This run uses the ASAP7 PDK with modified .lib files. The gates' delay, capacitance and power values were changed, so the results differ from those of the original ASAP7. The other PDK files (.lef, .gds, wire RC) are unchanged.

## config.mk

```make
export PLATFORM = asap7
export DESIGN_NAME = mem_subword_seq
export DESIGN_NICKNAME = d
export VERILOG_FILES = /design/src/rtl/mem_subword_seq.sv
export SDC_FILE = /design/constraint.sdc
export NUM_CORES = 1
export LEC_CHECK = 0
export ABC_AREA = 1
export BC_NLDM_LIB_FILES = /design/modified/asap7sc7p5t_AO_RVT_FF_nldm_211120.lib /design/modified/asap7sc7p5t_INVBUF_RVT_FF_nldm_220122.lib /design/modified/asap7sc7p5t_OA_RVT_FF_nldm_211120.lib /design/modified/asap7sc7p5t_SIMPLE_RVT_FF_nldm_211120.lib /design/modified/asap7sc7p5t_SEQ_RVT_FF_nldm_220123.lib
export BUFFER_PORTS_ARGS = -buffer_cell BUFx2_ASAP7_75t_R
export CAP_MARGIN = 20
export CORE_ASPECT_RATIO = 0.8
export CORE_MARGIN = 0.75
export CORE_UTILIZATION = 35
export CORNER = BC
export DETAILED_ROUTE_END_ITERATION = 10
export GPL_ROUTABILITY_DRIVEN = 0
export GPL_TIMING_DRIVEN = 0
export SKIP_LAST_GASP = 1
export SYNTH_ARGS = -nofsm -noshare
export SYNTH_HDL_FRONTEND = slang
export SYNTH_SLANG_ARGS = --single-unit
```

## constraint.sdc

```tcl
# times in ps, capacitances in fF
create_clock -name clk -period 210 [get_ports clk]
set_input_delay 0 -clock clk [delete_from_list [all_inputs] [get_ports clk]]
set_output_delay 0 -clock clk [all_outputs]
set_load 5 [all_outputs]
```

## src/rtl/mem_subword_seq.sv

```systemverilog
// Load/store sequencer mapping byte/half/word CPU accesses onto a word-only MIO bus,
// with read-modify-write for sub-word stores, alignment checking and a per-phase bus timeout.
module mem_subword_seq #(
  parameter int DATA_W  = 32,
  parameter int ADDR_W  = 32,
  parameter int TIMEOUT = 255
) (
  input  logic              clk,
  input  logic              reset,
  input  logic              req_valid,
  output logic              req_ready,
  input  logic              req_we,
  input  logic [1:0]        req_size,
  input  logic              req_signed,
  input  logic [ADDR_W-1:0] req_addr,
  input  logic [DATA_W-1:0] req_wdata,
  output logic              rsp_valid,
  output logic [DATA_W-1:0] rsp_rdata,
  output logic              rsp_err,
  output logic [1:0]        rsp_cause,
  output logic [ADDR_W-1:0] mem_addr,
  output logic              mem_rd,
  output logic              mem_wr,
  output logic [DATA_W-1:0] mem_wdata,
  input  logic [DATA_W-1:0] mem_rdata,
  input  logic              mem_ready,
  output logic [2:0]        state_out
);
  localparam int BYTES      = DATA_W / 8;
  localparam int LB         = $clog2(BYTES);
  localparam int CNT_W      = (TIMEOUT > 1) ? $clog2(TIMEOUT) : 1;
  localparam int TMO_LAST_I = (TIMEOUT > 0) ? TIMEOUT - 1 : 0;
  localparam logic [CNT_W-1:0] TMO_LAST = CNT_W'(TMO_LAST_I);
  localparam bit   TMO_EN     = (TIMEOUT > 0);

  localparam logic [1:0] CAUSE_OK    = 2'b00;
  localparam logic [1:0] CAUSE_MISAL = 2'b01;
  localparam logic [1:0] CAUSE_TMO   = 2'b10;
  localparam logic [1:0] CAUSE_SIZE  = 2'b11;

  typedef enum logic [2:0] {
    IDLE  = 3'd0,
    RD    = 3'd1,
    MERGE = 3'd2,
    WR    = 3'd3,
    RESP  = 3'd4
  } state_t;

  state_t            state_q, state_d;
  logic [ADDR_W-1:0] mem_addr_q, mem_addr_d;
  logic [DATA_W-1:0] mem_wdata_q, mem_wdata_d;
  logic [DATA_W-1:0] rsp_rdata_q, rsp_rdata_d;
  logic              rsp_err_q, rsp_err_d;
  logic [1:0]        rsp_cause_q, rsp_cause_d;
  logic [CNT_W-1:0]  cnt_q, cnt_d;

  logic              we_q, we_d;
  logic [1:0]        size_q, size_d;
  logic              sgn_q, sgn_d;
  logic [LB-1:0]     lane_q, lane_d;
  logic [DATA_W-1:0] wdata_q, wdata_d;
  logic [DATA_W-1:0] word_q, word_d;

  logic [LB-1:0]     align_mask;
  logic [ADDR_W-1:0] word_addr;

  function automatic logic [DATA_W-1:0] load_extract(
    input logic [DATA_W-1:0] word,
    input logic [LB-1:0]     lane,
    input logic [1:0]        size,
    input logic              sgn
  );
    logic [DATA_W-1:0] sh;
    logic [DATA_W-1:0] res;
    int                nbits;
    sh    = word >> {lane, 3'b000};
    nbits = 8 << size;
    if (nbits > DATA_W) nbits = DATA_W;
    res   = sh;
    for (int b = 0; b < DATA_W; b++) begin
      if (b >= nbits) res[b] = sgn & sh[nbits-1];
    end
    return res;
  endfunction

  function automatic logic [DATA_W-1:0] store_merge(
    input logic [DATA_W-1:0] word,
    input logic [DATA_W-1:0] wdata,
    input logic [LB-1:0]     lane,
    input logic [1:0]        size
  );
    logic [DATA_W-1:0] ins;
    logic [DATA_W-1:0] res;
    int                lo;
    int                hi;
    ins = wdata << {lane, 3'b000};
    lo  = int'(lane);
    hi  = lo + (1 << size);
    res = word;
    for (int i = 0; i < BYTES; i++) begin
      if (i >= lo && i < hi) res[8*i +: 8] = ins[8*i +: 8];
    end
    return res;
  endfunction

  assign align_mask = ~({LB{1'b1}} << req_size);
  assign word_addr  = {req_addr[ADDR_W-1:LB], {LB{1'b0}}};

  always_comb begin
    state_d     = state_q;
    mem_addr_d  = mem_addr_q;
    mem_wdata_d = mem_wdata_q;
    rsp_rdata_d = rsp_rdata_q;
    rsp_err_d   = rsp_err_q;
    rsp_cause_d = rsp_cause_q;
    cnt_d       = cnt_q;
    we_d        = we_q;
    size_d      = size_q;
    sgn_d       = sgn_q;
    lane_d      = lane_q;
    wdata_d     = wdata_q;
    word_d      = word_q;

    case (state_q)
      IDLE: begin
        if (req_valid) begin
          we_d    = req_we;
          size_d  = req_size;
          sgn_d   = req_signed;
          lane_d  = req_addr[LB-1:0];
          wdata_d = req_wdata;
          if (int'(req_size) > LB) begin
            state_d     = RESP;
            rsp_rdata_d = '0;
            rsp_err_d   = 1'b1;
            rsp_cause_d = CAUSE_SIZE;
          end else if ((req_addr[LB-1:0] & align_mask) != '0) begin
            state_d     = RESP;
            rsp_rdata_d = '0;
            rsp_err_d   = 1'b1;
            rsp_cause_d = CAUSE_MISAL;
          end else if (req_we && int'(req_size) == LB) begin
            state_d     = WR;
            mem_addr_d  = word_addr;
            mem_wdata_d = req_wdata;
            cnt_d       = '0;
          end else begin
            // Loads and sub-word stores both start with a full-word read.
            state_d    = RD;
            mem_addr_d = word_addr;
            cnt_d      = '0;
          end
        end
      end
      RD: begin
        if (mem_ready) begin
          word_d = mem_rdata;
          if (we_q) begin
            state_d = MERGE;
          end else begin
            state_d     = RESP;
            rsp_rdata_d = load_extract(mem_rdata, lane_q, size_q, sgn_q);
            rsp_err_d   = 1'b0;
            rsp_cause_d = CAUSE_OK;
          end
        end else if (TMO_EN && cnt_q == TMO_LAST) begin
          state_d     = RESP;
          rsp_rdata_d = '0;
          rsp_err_d   = 1'b1;
          rsp_cause_d = CAUSE_TMO;
        end else begin
          cnt_d = cnt_q + 1'b1;
        end
      end
      MERGE: begin
        state_d     = WR;
        mem_wdata_d = store_merge(word_q, wdata_q, lane_q, size_q);
        cnt_d       = '0;
      end
      WR: begin
        if (mem_ready) begin
          state_d     = RESP;
          rsp_rdata_d = '0;
          rsp_err_d   = 1'b0;
          rsp_cause_d = CAUSE_OK;
        end else if (TMO_EN && cnt_q == TMO_LAST) begin
          state_d     = RESP;
          rsp_rdata_d = '0;
          rsp_err_d   = 1'b1;
          rsp_cause_d = CAUSE_TMO;
        end else begin
          cnt_d = cnt_q + 1'b1;
        end
      end
      RESP: begin
        state_d = IDLE;
      end
      default: begin
        state_d = IDLE;
      end
    endcase
  end

  // Control and bus-visible registers
  always_ff @(posedge clk or posedge reset) begin
    if (reset) begin
      state_q     <= IDLE;
      mem_addr_q  <= '0;
      mem_wdata_q <= '0;
      rsp_rdata_q <= '0;
      rsp_err_q   <= 1'b0;
      rsp_cause_q <= CAUSE_OK;
      cnt_q       <= '0;
    end else begin
      state_q     <= state_d;
      mem_addr_q  <= mem_addr_d;
      mem_wdata_q <= mem_wdata_d;
      rsp_rdata_q <= rsp_rdata_d;
      rsp_err_q   <= rsp_err_d;
      rsp_cause_q <= rsp_cause_d;
      cnt_q       <= cnt_d;
    end
  end

  // Captured request and read word
  always_ff @(posedge clk) begin
    we_q    <= we_d;
    size_q  <= size_d;
    sgn_q   <= sgn_d;
    lane_q  <= lane_d;
    wdata_q <= wdata_d;
    word_q  <= word_d;
  end

  assign req_ready = (state_q == IDLE);
  assign rsp_valid = (state_q == RESP);
  assign mem_rd    = (state_q == RD);
  assign mem_wr    = (state_q == WR);
  assign mem_addr  = mem_addr_q;
  assign mem_wdata = mem_wdata_q;
  assign rsp_rdata = rsp_rdata_q;
  assign rsp_err   = rsp_err_q;
  assign rsp_cause = rsp_cause_q;
  assign state_out = state_q;

endmodule

```

## asap7_excerpts/config.mk

```make
# Some lines of asap7/config.mk
# The design's config.mk overrides what is set with ?=.
export DONT_USE_CELLS          = *x1p*_ASAP7* *xp*_ASAP7*
export DONT_USE_CELLS          += SDF* ICG*
export MIN_ROUTING_LAYER       ?= M2
export MIN_CLK_ROUTING_LAYER   ?= M4
export MAX_ROUTING_LAYER       ?= M7
```

## asap7_excerpts/tech.lef

```lef
# Some lines of asap7/lef/asap7_tech_1x_201209.lef
LAYER M2
  TYPE ROUTING ;
  DIRECTION HORIZONTAL ;
  WIDTH 0.018 ;
  PITCH 0.045 0.036 ;
END M2
LAYER M3
  TYPE ROUTING ;
  DIRECTION VERTICAL ;
  PITCH 0.036 ;
  WIDTH 0.018 ;
END M3
LAYER M4
  TYPE ROUTING ;
  DIRECTION HORIZONTAL ;
  PITCH 0.048 ;
  WIDTH 0.024 ;
END M4
LAYER M5
  TYPE ROUTING ;
  DIRECTION VERTICAL ;
  PITCH 0.048 ;
  WIDTH 0.024 ;
END M5
LAYER M6
  TYPE ROUTING ;
  DIRECTION HORIZONTAL ;
  PITCH 0.064 ;
  WIDTH 0.032 ;
END M6
LAYER M7
  TYPE ROUTING ;
  DIRECTION VERTICAL ;
  PITCH 0.064 ;
  WIDTH 0.032 ;
  TYPE ROUTING ;
  DIRECTION VERTICAL ;
END M7
# Some lines of asap7/lef/asap7sc7p5t_28_R_1x_220121a.lef
SITE asap7sc7p5t
  CLASS CORE ;
  SIZE 0.054 BY 0.270 ;
END asap7sc7p5t
```

## asap7_excerpts/setRC.tcl

```tcl
# Some lines of asap7/setRC.tcl
# kohm/um and fF/um, for estimates until the routed wires are extracted.
set_layer_rc -layer M2 -resistance 4.62311E-02 -capacitance 1.84542E-01
set_layer_rc -layer M3 -resistance 3.63251E-02 -capacitance 1.53955E-01
set_layer_rc -layer M4 -resistance 2.03083E-02 -capacitance 1.89434E-01
set_layer_rc -layer M5 -resistance 1.93005E-02 -capacitance 1.71593E-01
set_layer_rc -layer M6 -resistance 1.18619E-02 -capacitance 1.76146E-01
set_layer_rc -layer M7 -resistance 1.25311E-02 -capacitance 1.47030E-01
set_wire_rc -signal -resistance 3.23151E-02 -capacitance 1.73323E-01
set_wire_rc -clock -resistance 5.13971E-02 -capacitance 1.44549E-01
```

## asap7_excerpts/modified/cells.lib

```liberty
/* modified .lib: these are not the original PDK's values */
/* Excerpt of the modified library that the flow read. Cells: for some kinds of gate, the type with
   the most instances after synthesis. Some cells of the worst setup path after synthesis are
   included. Some of that path's arcs have their delay table, with only the index points near the
   path's slews and loads. Where several tables fit an arc's edges, the slowest sets its delay;
   tables that set no delay on this path are left out. Further tables are examples, with their first
   few index points only. Units and nominal conditions, the same in each file, are given once. Other
   cells, attributes and tables are omitted. */
/* /design/modified/asap7sc7p5t_AO_RVT_FF_nldm_211120.lib (modified) */
library (asap7sc7p5t_AO_RVT_FF_nldm_211120) {
  delay_model : table_lookup;
  capacitive_load_unit (1,ff);
  leakage_power_unit : "1pW";
  time_unit : "1ps";
  voltage_unit : "1V";
  nom_voltage : 0.77;
  lu_table_template (delay_template_7x7_x1) {
    variable_1 : input_net_transition;
    variable_2 : total_output_net_capacitance;
  }
  power_lut_template (power_template_7x7_x1) {
    variable_1 : input_transition_time;
    variable_2 : total_output_net_capacitance;
  }
  cell (AO21x1_ASAP7_75t_R) {
    area : 0.08748;
    leakage_power () {
      value : 81.1949;
    }
    pin (Y) {
      direction : output;
      function : "(A1 * A2) + (B)";
      timing () {
        related_pin : "A1";
        timing_sense : positive_unate;
        timing_type : combinational;
        cell_fall (delay_template_7x7_x1) {
          index_1 ("10, 20");
          index_2 ("1.44, 2.88");
          values ( \
            "12.9113, 15.6385", \
            "14.9951, 17.7275" \
          );
        }
      }
      internal_power () {
        related_pin : "B";
        when : "(!A1 * !A2)";
        rise_power (power_template_7x7_x1) {
          index_1 ("5, 10");
          index_2 ("0.72, 1.44, 2.88");
          values ( \
            "0.10837, 0.113468, 0.117889", \
            "0.103166, 0.107361, 0.111938" \
          );
        }
      }
    }
    pin (A1) {
      direction : input;
      capacitance : 0.886611;
    }
    pin (A2) {
      direction : input;
      capacitance : 0.906867;
    }
    pin (B) {
      direction : input;
      capacitance : 0.907282;
    }
  }
}
/* /design/modified/asap7sc7p5t_INVBUF_RVT_FF_nldm_220122.lib (modified) */
library (asap7sc7p5t_INVBUF_RVT_FF_nldm_211120) {
  lu_table_template (delay_template_7x7_x1) {
    variable_1 : input_net_transition;
    variable_2 : total_output_net_capacitance;
  }
  cell (BUFx2_ASAP7_75t_R) {
    area : 0.0729;
    leakage_power () {
      value : 73.062;
    }
    pin (Y) {
      direction : output;
      function : "A";
      timing () {
        related_pin : "A";
        timing_sense : positive_unate;
        timing_type : combinational;
        cell_fall (delay_template_7x7_x1) {
          index_1 ("10, 20, 40");
          index_2 ("5.76, 11.52");
          values ( \
            "14.091, 18.7407", \
            "16.1928, 20.8142", \
            "19.5515, 24.2337" \
          );
        }
      }
    }
    pin (A) {
      direction : input;
      capacitance : 0.836711;
    }
  }
  cell (INVx1_ASAP7_75t_R) {
    area : 0.04374;
    leakage_power () {
      value : 22.179;
    }
    pin (Y) {
      direction : output;
      function : "!A";
    }
    pin (A) {
      direction : input;
      capacitance : 0.840971;
    }
  }
  cell (INVx2_ASAP7_75t_R) {
    area : 0.05832;
    pin (Y) {
      direction : output;
      function : "!A";
      timing () {
        related_pin : "A";
        timing_sense : negative_unate;
        timing_type : combinational;
        cell_fall (delay_template_7x7_x1) {
          index_1 ("5, 10, 20");
          index_2 ("2.88, 5.76");
          values ( \
            "4.40514, 6.80826", \
            "5.46718, 7.92119", \
            "6.99041, 10.0472" \
          );
        }
      }
    }
    pin (A) {
      direction : input;
      capacitance : 1.62415;
    }
  }
}
/* /design/modified/asap7sc7p5t_OA_RVT_FF_nldm_211120.lib (modified) */
library (asap7sc7p5t_OA_RVT_FF_nldm_211120) {
  lu_table_template (delay_template_7x7_x1) {
    variable_1 : input_net_transition;
    variable_2 : total_output_net_capacitance;
  }
  cell (OA21x2_ASAP7_75t_R) {
    area : 0.10206;
    leakage_power () {
      value : 111.289;
    }
    pin (Y) {
      direction : output;
      function : "(A1 * B) + (A2 * B)";
    }
    pin (A1) {
      direction : input;
      capacitance : 0.674009;
    }
    pin (A2) {
      direction : input;
      capacitance : 0.706854;
    }
    pin (B) {
      direction : input;
      capacitance : 0.69359;
    }
  }
  cell (OAI21x1_ASAP7_75t_R) {
    area : 0.11664;
    pin (Y) {
      direction : output;
      function : "(!A1 * !A2) + (!B)";
      timing () {
        related_pin : "B";
        timing_sense : negative_unate;
        timing_type : combinational;
        when : "(!A1 * A2)";
        cell_rise (delay_template_7x7_x1) {
          index_1 ("5, 10, 20");
          index_2 ("0.72, 1.44");
          values ( \
            "4.69591, 5.76592", \
            "6.00117, 7.3606", \
            "7.80958, 9.65863" \
          );
        }
      }
    }
    pin (A1) {
      direction : input;
      capacitance : 1.35074;
    }
    pin (A2) {
      direction : input;
      capacitance : 1.17602;
    }
    pin (B) {
      direction : input;
      capacitance : 1.50299;
    }
  }
}
/* /design/modified/asap7sc7p5t_SIMPLE_RVT_FF_nldm_211120.lib (modified) */
library (asap7sc7p5t_SIMPLE_RVT_FF_nldm_250407) {
  lu_table_template (delay_template_7x7) {
    variable_1 : input_net_transition;
    variable_2 : total_output_net_capacitance;
  }
  power_lut_template (power_template_7x7) {
    variable_1 : input_transition_time;
    variable_2 : total_output_net_capacitance;
  }
  cell (AND2x2_ASAP7_75t_R) {
    area : 0.08748;
    cell_leakage_power : 84.0783;
    leakage_power () {
      value : 84.0783;
    }
    pin (Y) {
      direction : output;
      function : "(A * B)";
      timing () {
        related_pin : "B";
        timing_sense : positive_unate;
        timing_type : combinational;
        cell_fall (delay_template_7x7) {
          index_1 ("10, 20");
          index_2 ("2.88, 5.76");
          values ( \
            "11.2234, 13.6324", \
            "13.2286, 15.6482" \
          );
        }
      }
    }
    pin (A) {
      direction : input;
      capacitance : 0.548561;
    }
    pin (B) {
      direction : input;
      capacitance : 0.559701;
    }
  }
  cell (NAND2x1_ASAP7_75t_R) {
    area : 0.08748;
    cell_leakage_power : 72.2926;
    leakage_power () {
      value : 72.2926;
    }
    pin (Y) {
      direction : output;
      function : "(!A) + (!B)";
      timing () {
        related_pin : "A";
        timing_sense : negative_unate;
        timing_type : combinational;
        cell_rise (delay_template_7x7) {
          index_1 ("5, 10");
          index_2 ("0.72, 1.44, 2.88");
          values ( \
            "6.4366, 8.09848, 11.3289", \
            "7.797, 9.46881, 12.7212" \
          );
        }
      }
    }
    pin (A) {
      direction : input;
      capacitance : 1.57531;
    }
    pin (B) {
      direction : input;
      capacitance : 1.5776;
    }
  }
  cell (NOR2x1_ASAP7_75t_R) {
    area : 0.08748;
    cell_leakage_power : 24.7714;
    leakage_power () {
      value : 24.7714;
    }
    pin (Y) {
      direction : output;
      function : "(!A * !B)";
      timing () {
        related_pin : "A";
        timing_sense : negative_unate;
        timing_type : combinational;
        cell_rise (delay_template_7x7) {
          index_1 ("5, 10, 20");
          index_2 ("0.72, 1.44, 2.88");
          values ( \
            "6.45256, 8.24906, 11.7628", \
            "7.61158, 9.46542, 12.9967", \
            "9.10477, 11.3151, 15.2389" \
          );
        }
      }
      internal_power () {
        related_pin : "B";
        rise_power (power_template_7x7) {
          index_1 ("5, 10");
          index_2 ("0.72, 1.44");
          values ( \
            "0.472049, 0.482958", \
            "0.45992, 0.468967" \
          );
        }
      }
    }
    pin (A) {
      direction : input;
      capacitance : 1.34001;
    }
    pin (B) {
      direction : input;
      capacitance : 1.35815;
    }
  }
  cell (OR2x2_ASAP7_75t_R) {
    area : 0.08748;
    cell_leakage_power : 70.4873;
    leakage_power () {
      value : 70.4873;
    }
    pin (Y) {
      direction : output;
      function : "(A) + (B)";
      timing () {
        related_pin : "B";
        timing_sense : positive_unate;
        timing_type : combinational;
        cell_fall (delay_template_7x7) {
          index_1 ("5, 10");
          index_2 ("1.44, 2.88, 5.76");
          values ( \
            "16.5495, 19.0457, 23.2296", \
            "18.07, 20.5706, 24.7522" \
          );
        }
      }
    }
    pin (A) {
      direction : input;
      capacitance : 0.665978;
    }
    pin (B) {
      direction : input;
      capacitance : 0.663569;
    }
  }
  cell (TIEHIx1_ASAP7_75t_R) {
    area : 0.04374;
    cell_leakage_power : 0.743768;
    leakage_power () {
      value : 0.743768;
    }
    pin (H) {
      direction : output;
      function : "1";
    }
  }
  cell (XOR2x2_ASAP7_75t_R) {
    area : 0.16038;
    cell_leakage_power : 88.3232;
    leakage_power () {
      value : 88.3232;
    }
    pin (Y) {
      direction : output;
      function : "(A * !B) + (!A * B)";
      timing () {
        related_pin : "A";
        timing_sense : non_unate;
        timing_type : combinational;
        cell_rise (delay_template_7x7) {
          index_1 ("5, 10, 20");
          index_2 ("1.44, 2.88");
          values ( \
            "14.7867, 16.4416", \
            "15.7259, 17.3835", \
            "17.3595, 19.0184" \
          );
        }
      }
    }
    pin (A) {
      direction : input;
      capacitance : 1.10537;
    }
    pin (B) {
      direction : input;
      capacitance : 1.20073;
    }
  }
}
/* /design/modified/asap7sc7p5t_SEQ_RVT_FF_nldm_220123.lib (modified) */
library (asap7sc7p5t_SEQ_RVT_FF_nldm_220123) {
  lu_table_template (delay_template_7x7) {
    variable_1 : input_net_transition;
    variable_2 : total_output_net_capacitance;
  }
  power_lut_template (passive_power_template_7x1) {
    variable_1 : input_transition_time;
  }
  cell (DFFASRHQNx1_ASAP7_75t_R) {
    area : 0.37908;
    leakage_power () {
      value : 137.283;
    }
    pin (QN) {
      direction : output;
      function : "IQN";
      timing () {
        related_pin : "CLK";
        timing_sense : non_unate;
        timing_type : rising_edge;
        cell_fall (delay_template_7x7) {
          index_1 ("5, 10, 20");
          index_2 ("2.88, 5.76, 11.52");
          values ( \
            "29.4567, 35.5256, 45.3132", \
            "30.4255, 36.4927, 46.2799", \
            "32.1924, 38.2599, 48.0454" \
          );
        }
      }
    }
    pin (CLK) {
      direction : input;
      capacitance : 0.538373;
      internal_power () {
        when : "(!D * !RESETN * !SETN * !QN)";
        rise_power (passive_power_template_7x1) {
          index_1 ("5, 10");
          values ( \
            "0.270945, 0.267025" \
          );
        }
      }
    }
    pin (D) {
      direction : input;
      capacitance : 0.667069;
    }
    pin (RESETN) {
      direction : input;
      capacitance : 0.859113;
    }
    pin (SETN) {
      direction : input;
      capacitance : 1.24597;
    }
    ff (IQN,IQNN) {
      clear : "!SETN";
      clocked_on : "CLK";
      next_state : "!D";
      preset : "!RESETN";
    }
  }
}
```

Results with the modified .lib:
* After elaboration in Yosys (flattened, before gate mapping)
Index checks and enable logic that the tools add are counted.
** Word-level totals
- Flip-flop bits (word level) :: 178
- Input port bits :: 104
- Logic and storage cells :: 185
- Output and inout bits :: 106
** Cells by class
- Shift operators :: 5
- Equality and inequality tests :: 14
- Bitwise logic cells :: 5
- Order comparisons :: 42
- Add/sub/neg operators :: 3
- Mux-type cells :: 87
- Reductions and logical operators :: 16
** Operator list (number)
- 6-bit by 32-bit greater-or-equal comparator with 1-bit output, first input constant :: 16
- 32-bit 2-to-1 mux :: 15
- 5-bit by 32-bit greater-or-equal comparator with 1-bit output, first input constant :: 8
- 4-bit by 32-bit greater-or-equal comparator with 1-bit output, first input constant :: 4
- 32-bit case mux with 3 select lines :: 1
- 8-bit 2-to-1 mux :: 9
- 3-bit by 32-bit greater-or-equal comparator with 1-bit output, first input constant :: 2
- 3-bit by 32-bit < comparator with 1-bit output, first input constant :: 2
- 32-bit case mux with 2 select lines :: 1
- 1-bit 2-to-1 mux :: 41
- 3-bit by 32-bit adder with 32-bit output :: 1
- 1-bit by 32-bit greater-or-equal comparator with 1-bit output, first input constant :: 1
- 2-bit by 32-bit greater-or-equal comparator with 1-bit output, first input constant :: 1
- 32-bit by 7-bit greater-than comparator with 1-bit output, second input constant :: 1
- 1-bit by 32-bit < comparator with 1-bit output, first input constant :: 1
- 2-bit by 32-bit < comparator with 1-bit output, first input constant :: 1
- 32-bit by 7-bit < comparator with 1-bit output, second input constant :: 1
- 1-bit by 2-bit left shift with 32-bit output, first input constant :: 1
- 32-bit by 5-bit left shift with 32-bit output :: 1
- 4-bit by 2-bit left shift with 32-bit output, first input constant :: 1
- 32-bit by 5-bit right shift with 32-bit output :: 1
- 32-bit by 2-bit subtractor with 32-bit output, second input constant :: 1
- 8-bit case mux with 3 select lines :: 1
- 3-bit 2-to-1 mux :: 7
- 32 further kinds :: 53

* Longest topological paths before layout
- Depth in word-level cells :: 15
- Gate-level depth with buffers :: 10
- Mapped depth without buffers :: 9

* Worst setup path after synthesis
No wires, ideal clock.
- Kind :: reg2reg
- Start :: register state_q[0] (netlist: state_out[0])
- End :: register rsp_rdata_q[18] (netlist: rsp_rdata[18])
- Library setup time :: 9.5 ps
- Data required time :: 200.5 ps
- Clock period less this slack :: 162.3 ps
- Buffers on the path :: 1
- Arrival :: 152.8 ps
- Cell stages (with the launch flop) :: 10
- Slack :: 47.7 ps
- Cell sequence :: DFFASRHQNx1 > INVx2 > AND3x4 > AND2x4 > INVx2 > OR2x2 > AND2x2 > BUFx2 > AO21x1 > OAI21x1
** On the way
- Cells in the longest elaborated chain, start to end :: 3
- Elaborated cells between the ends (all ways) :: 9
- Classes of those cells :: eq/ne: 5; mux: 1; reduce/logical: 3
** Ends and longest elaborated chain
- start: declaration :: line 49 : state_t state_q, state_d;
- start signal: assignment :: line 215 : state_q <= state_d;
- 3-bit by 1-bit equality test with 1-bit output, or another cell as far along :: line 124 : case (state_q)
- 3-bit != test (no line), or another cell as far along
- 4-bit AND reduction (no line)
- end signal: assignment :: line 218 : rsp_rdata_q <= rsp_rdata_d;
- end: declaration :: line 52 : logic [DATA_W-1:0] rsp_rdata_q, rsp_rdata_d;
Parallel ways exist; a longest one is shown, timed or not.
A chain may end at the register's enable or synchronous reset.

* Worst setup path after layout
Same ends and word-level chain as after synthesis.

* Use of the excerpt's cells after synthesis
** Instances and area
- AO21x1 :: number 219, total area 19.158 um2
- INVx1 :: number 147, total area 6.430 um2
- DFFASRHQNx1 :: number 108, total area 40.941 um2
- NOR2x1 :: number 90, total area 7.873 um2
- AND2x2 :: number 68, total area 5.949 um2
- NAND2x1 :: number 60, total area 5.249 um2
- BUFx2 :: number 55, total area 4.010 um2
- OA21x2 :: number 42, total area 4.287 um2
- OAI21x1 :: number 26, total area 3.033 um2
- INVx2 :: number 7, total area 0.408 um2
- XOR2x2 :: number 4, total area 0.642 um2
- OR2x2 :: number 2, total area 0.175 um2
- TIEHIx1 :: number 1, total area 0.044 um2
- other types (26) :: number 269, total area 44.002 um2
- all cells :: number 1098, total area 142.199 um2

* Cell delays on the worst setup path before layout
No wires, ideal clock.
** Launch
- Kind :: reg2reg
- Clock arrival at the launching flip-flop :: 0.0 ps
** Arc by arc
- DFFASRHQNx1 :: pins CLK -> QN, edge in and out rise -> fall, input slew 0.0 ps, load 8.24 fF, cell delay 38.8 ps
- INVx2 :: pins A -> Y, edge in and out fall -> rise, input slew 32.6 ps, load 7.86 fF, cell delay 15.9 ps
- AND3x4 :: pins A -> Y, edge in and out rise -> rise, input slew 21.2 ps, load 4.46 fF, cell delay 15.7 ps
- AND2x4 :: pins A -> Y, edge in and out rise -> rise, input slew 8.3 ps, load 3.50 fF, cell delay 9.7 ps
- INVx2 :: pins A -> Y, edge in and out rise -> fall, input slew 5.8 ps, load 4.22 fF, cell delay 5.7 ps
- OR2x2 :: pins B -> Y, edge in and out fall -> fall, input slew 8.2 ps, load 2.44 fF, cell delay 19.3 ps
- AND2x2 :: pins B -> Y, edge in and out fall -> fall, input slew 10.8 ps, load 5.34 fF, cell delay 13.4 ps
- BUFx2 :: pins A -> Y, edge in and out fall -> fall, input slew 10.5 ps, load 7.08 fF, cell delay 15.3 ps
- AO21x1 :: pins A1 -> Y, edge in and out fall -> fall, input slew 13.7 ps, load 1.50 fF, cell delay 13.8 ps
- OAI21x1 :: pins B -> Y, edge in and out fall -> rise, input slew 7.9 ps, load 0.67 fF, cell delay 5.4 ps
** End of the path
- Arrival :: 152.8 ps
- Data required time :: 200.5 ps
- Slack :: 47.7 ps

Results with the modified .lib:
==> qor.yml <==
cts_tree: "done"
fin_crit_sh_pct: 86.9
ant_nets: 0
grt_pass1_vias: 12100
drv_slew: 0
rsz0062_at_grt: "false"
synth_cells: 1098
period_minus_slack_ps: 182
initial_core_util_pct: 35.4
m4_length_um: 537
cts_max_path_buffers: 2
total_power_mw: 8.20
reg2reg_depth: 9
cts_buffers: 17
cp-end-kind: "register"
core_area_um2: 401
root_buffer: "BUFx8"
nNetsFinal: 2037
hp-class: "input pin to register"
max_slew.worst_pin.slew_ps: 99.3
layout_commonest_cell: "BUFx2"
cap_violations: 0
p_per_area_mw_per_mm2: 38800
wl_m3_mm: 2.14
multi_input_area_um2: 67.4
leakage_nw: 97.2
cts.htree.levels: 4
ir_worst_vdd_uv: 14500
port_buffers: 207
clk_latency_ps: 49
syn_area_per_cell_um2: 0.130
dieArea_um2: 469
cts.sinks: 178
layout.area.seq_um2: 61.4
fillers: 2070
min_from: "req_size[0]"
ys_seq_area_share_pct: 43.1
dp_cells: 1547
fin_util_pct: 52.6
place_area_um2: 167
status: "complete, but fails checks"
final_hold_viol_count: 1
ys_warn_count: 1
final_area_um2: 211
r2r-start: "state_out[0]$_DFFE_PP0P_"
synth_area_um2: 142
cts_setup_buffers: 0
overflow: 0
max_freq_mhz: 5480
num_antenna_cells: 0
wl_per_cell_um: 2.20
wl_m2_mm: 1.77
yosysUniqueCellTypes: 39
drive_above_1_share_pct: 49.3
violations: "negative hold slack"
fin_cells: 2078
finalSetupViolCount: 0
area_growth_pct: 48.5
fp-row-count: 66
max_slew_margin_pct: 69.0
start_kind: "register"
r2r_end: "rsp_rdata[18]$_DFFE_PP0P_"
r2r_slack_ps: 28
finalClockSkew_ps: 6.68
vias_per_cell: 6.65
vias: 13800
crit_type: "register to register"
crit_fanout: 10
track_usage_pct: 11.2
final_cell_mix: "BUFx2, AO21x1, INVx1"
drt_wl_total_mm: 4.58
ios: 210
die_y_um: 19.5
firstDrtPassIters: 4
hold_path_depth: 6
path_clk_slew_ps: 9
holdWs_ps: -0.306
async_flop_share_pct: 60.7
hpwl_mm: 3.28
drt-initial-drc-count: 279
drc: 0
grt_pass1_wl_mm: 6.56
grt_max_degree: 50
min_to: "size_q[0]$_DFFE_PP_"
synth-main-ff-cell: "DFFASRHQNx1"
cp.required_ps: 246
ys_ff_latch: 178
die_x_um: 24.0
arrival_ps: 218
[report_power, final]
group	leakage (nW)	switching [mW]	internal, mW	total (mW)
registers	16.4	0.480	1.66	2.14
clock network	5.79	0.727	0.559	1.29
logic	75.0	3.15	1.63	4.77
[cell usage after synthesis (all sizes together) (2+ instances only)]
cell type / instances / area, µm²
AOI21: 29 / 3.38
DFFASRHQN: 108 / 40.9
AO221: 12 / 1.75
NAND2: 60 / 5.25
OR2: 2 / 0.175
BUF: 74 / 6.17
AO21: 220 / 19.3
DFFHQN: 70 / 20.4
AND2: 71 / 6.39
AO32: 10 / 1.17
INV: 158 / 7.19
AND3: 69 / 6.40
AOI22: 14 / 2.04
NOR2: 91 / 8.02
AO22: 23 / 3.02
XOR2: 4 / 0.642
OA21: 42 / 4.29
AO31: 9 / 2.10
OAI21: 26 / 3.03
[metrics by stage]
stage / setup WS (ps) / TNS (ps)
after floorplan: 47.7 / 0
after global placement: -18.4 / -590
after detailed placement: 35.9 / 0
after CTS: 31.6 / 0
after global routing: 24.1 / 0
final: 27.6 / 0
[cell families after synthesis]
logic type / share of synthesized area (%)
compound gates: 28.3
simple gates: 18.7
buf+inv: 9.39
flops: 43.1
xor+xnor: 0.451
other cells: 0.0615
[repair_timing]
| action | CTS | global route |
|---|---|---|
| endpoints found under the hold margin | 204 | 122 |
| resized for setup | 0 | 0 |
| endpoints found under the setup margin | 0 | 0 |
| hold buffers | 318 | 181 |
[flip-flops by register name, summed over array words and instances (netlist names), 2 cells and up]
signal     count
cnt_q          8
lane_q         2
mem_addr      30
mem_wdata     32
rsp_cause      2
rsp_rdata     32
size_q         2
state_out      3
wdata_q       32
word_q        32
[layer usage]
layer,GRT usage (%),part of all wire [%],up-vias
M5,2.42,3.1,0
M4,3.75,12,180
M2,27.6,39,7412
M1,-,-,5184
M3,21.0,47,1049
M6,0,0,0
M7,0,0,-
[worst max-delay path by stage]
| stage | start | end | slack [ps] | cells past startpoint |
|---|---|---|---|---|
| floorplan | state_out[0]$_DFFE_PP0P_ | rsp_rdata[18]$_DFFE_PP0P_ | 48 | 9 |
| global placement | reset | rsp_rdata[31]$_DFFE_PP0P_ | -18 | 2 |
| detailed placement | state_out[0]$_DFFE_PP0P_ | rsp_rdata[18]$_DFFE_PP0P_ | 36 | 9 |
| CTS | state_out[0]$_DFFE_PP0P_ | rsp_rdata[18]$_DFFE_PP0P_ | 32 | 9 |
| global route | state_out[0]$_DFFE_PP0P_ | rsp_rdata[13]$_DFFE_PP0P_ | 24 | 9 |
| finish | state_out[0]$_DFFE_PP0P_ | rsp_rdata[18]$_DFFE_PP0P_ | 28 | 9 |
[cell type report]
type / instances / area share [%]
Buffer: 74 / 2.92
Inverter: 158 / 3.41
Timing Repair Buffer: 708 / 24.8
Sequential cell: 178 / 29.0
Tap cell: 132 / 1.82
Clock inverter: 12 / 0.966
Clock buffer: 20 / 2.86
Tie cell: 110 / 2.28
Multi-Input combinational cell: 686 / 31.9
[critical path, cell delays in order, from the launching register on]
cell and delay (ps):
DFFASRHQNx1 43, INVx2 14, AND3x4 16, AND2x4 10, INVx2 6, OR2x2 21
AND2x2 14, BUFx2 17, AO21x1 16, OAI21x1 6
Power figures use the tool's default switching activity.
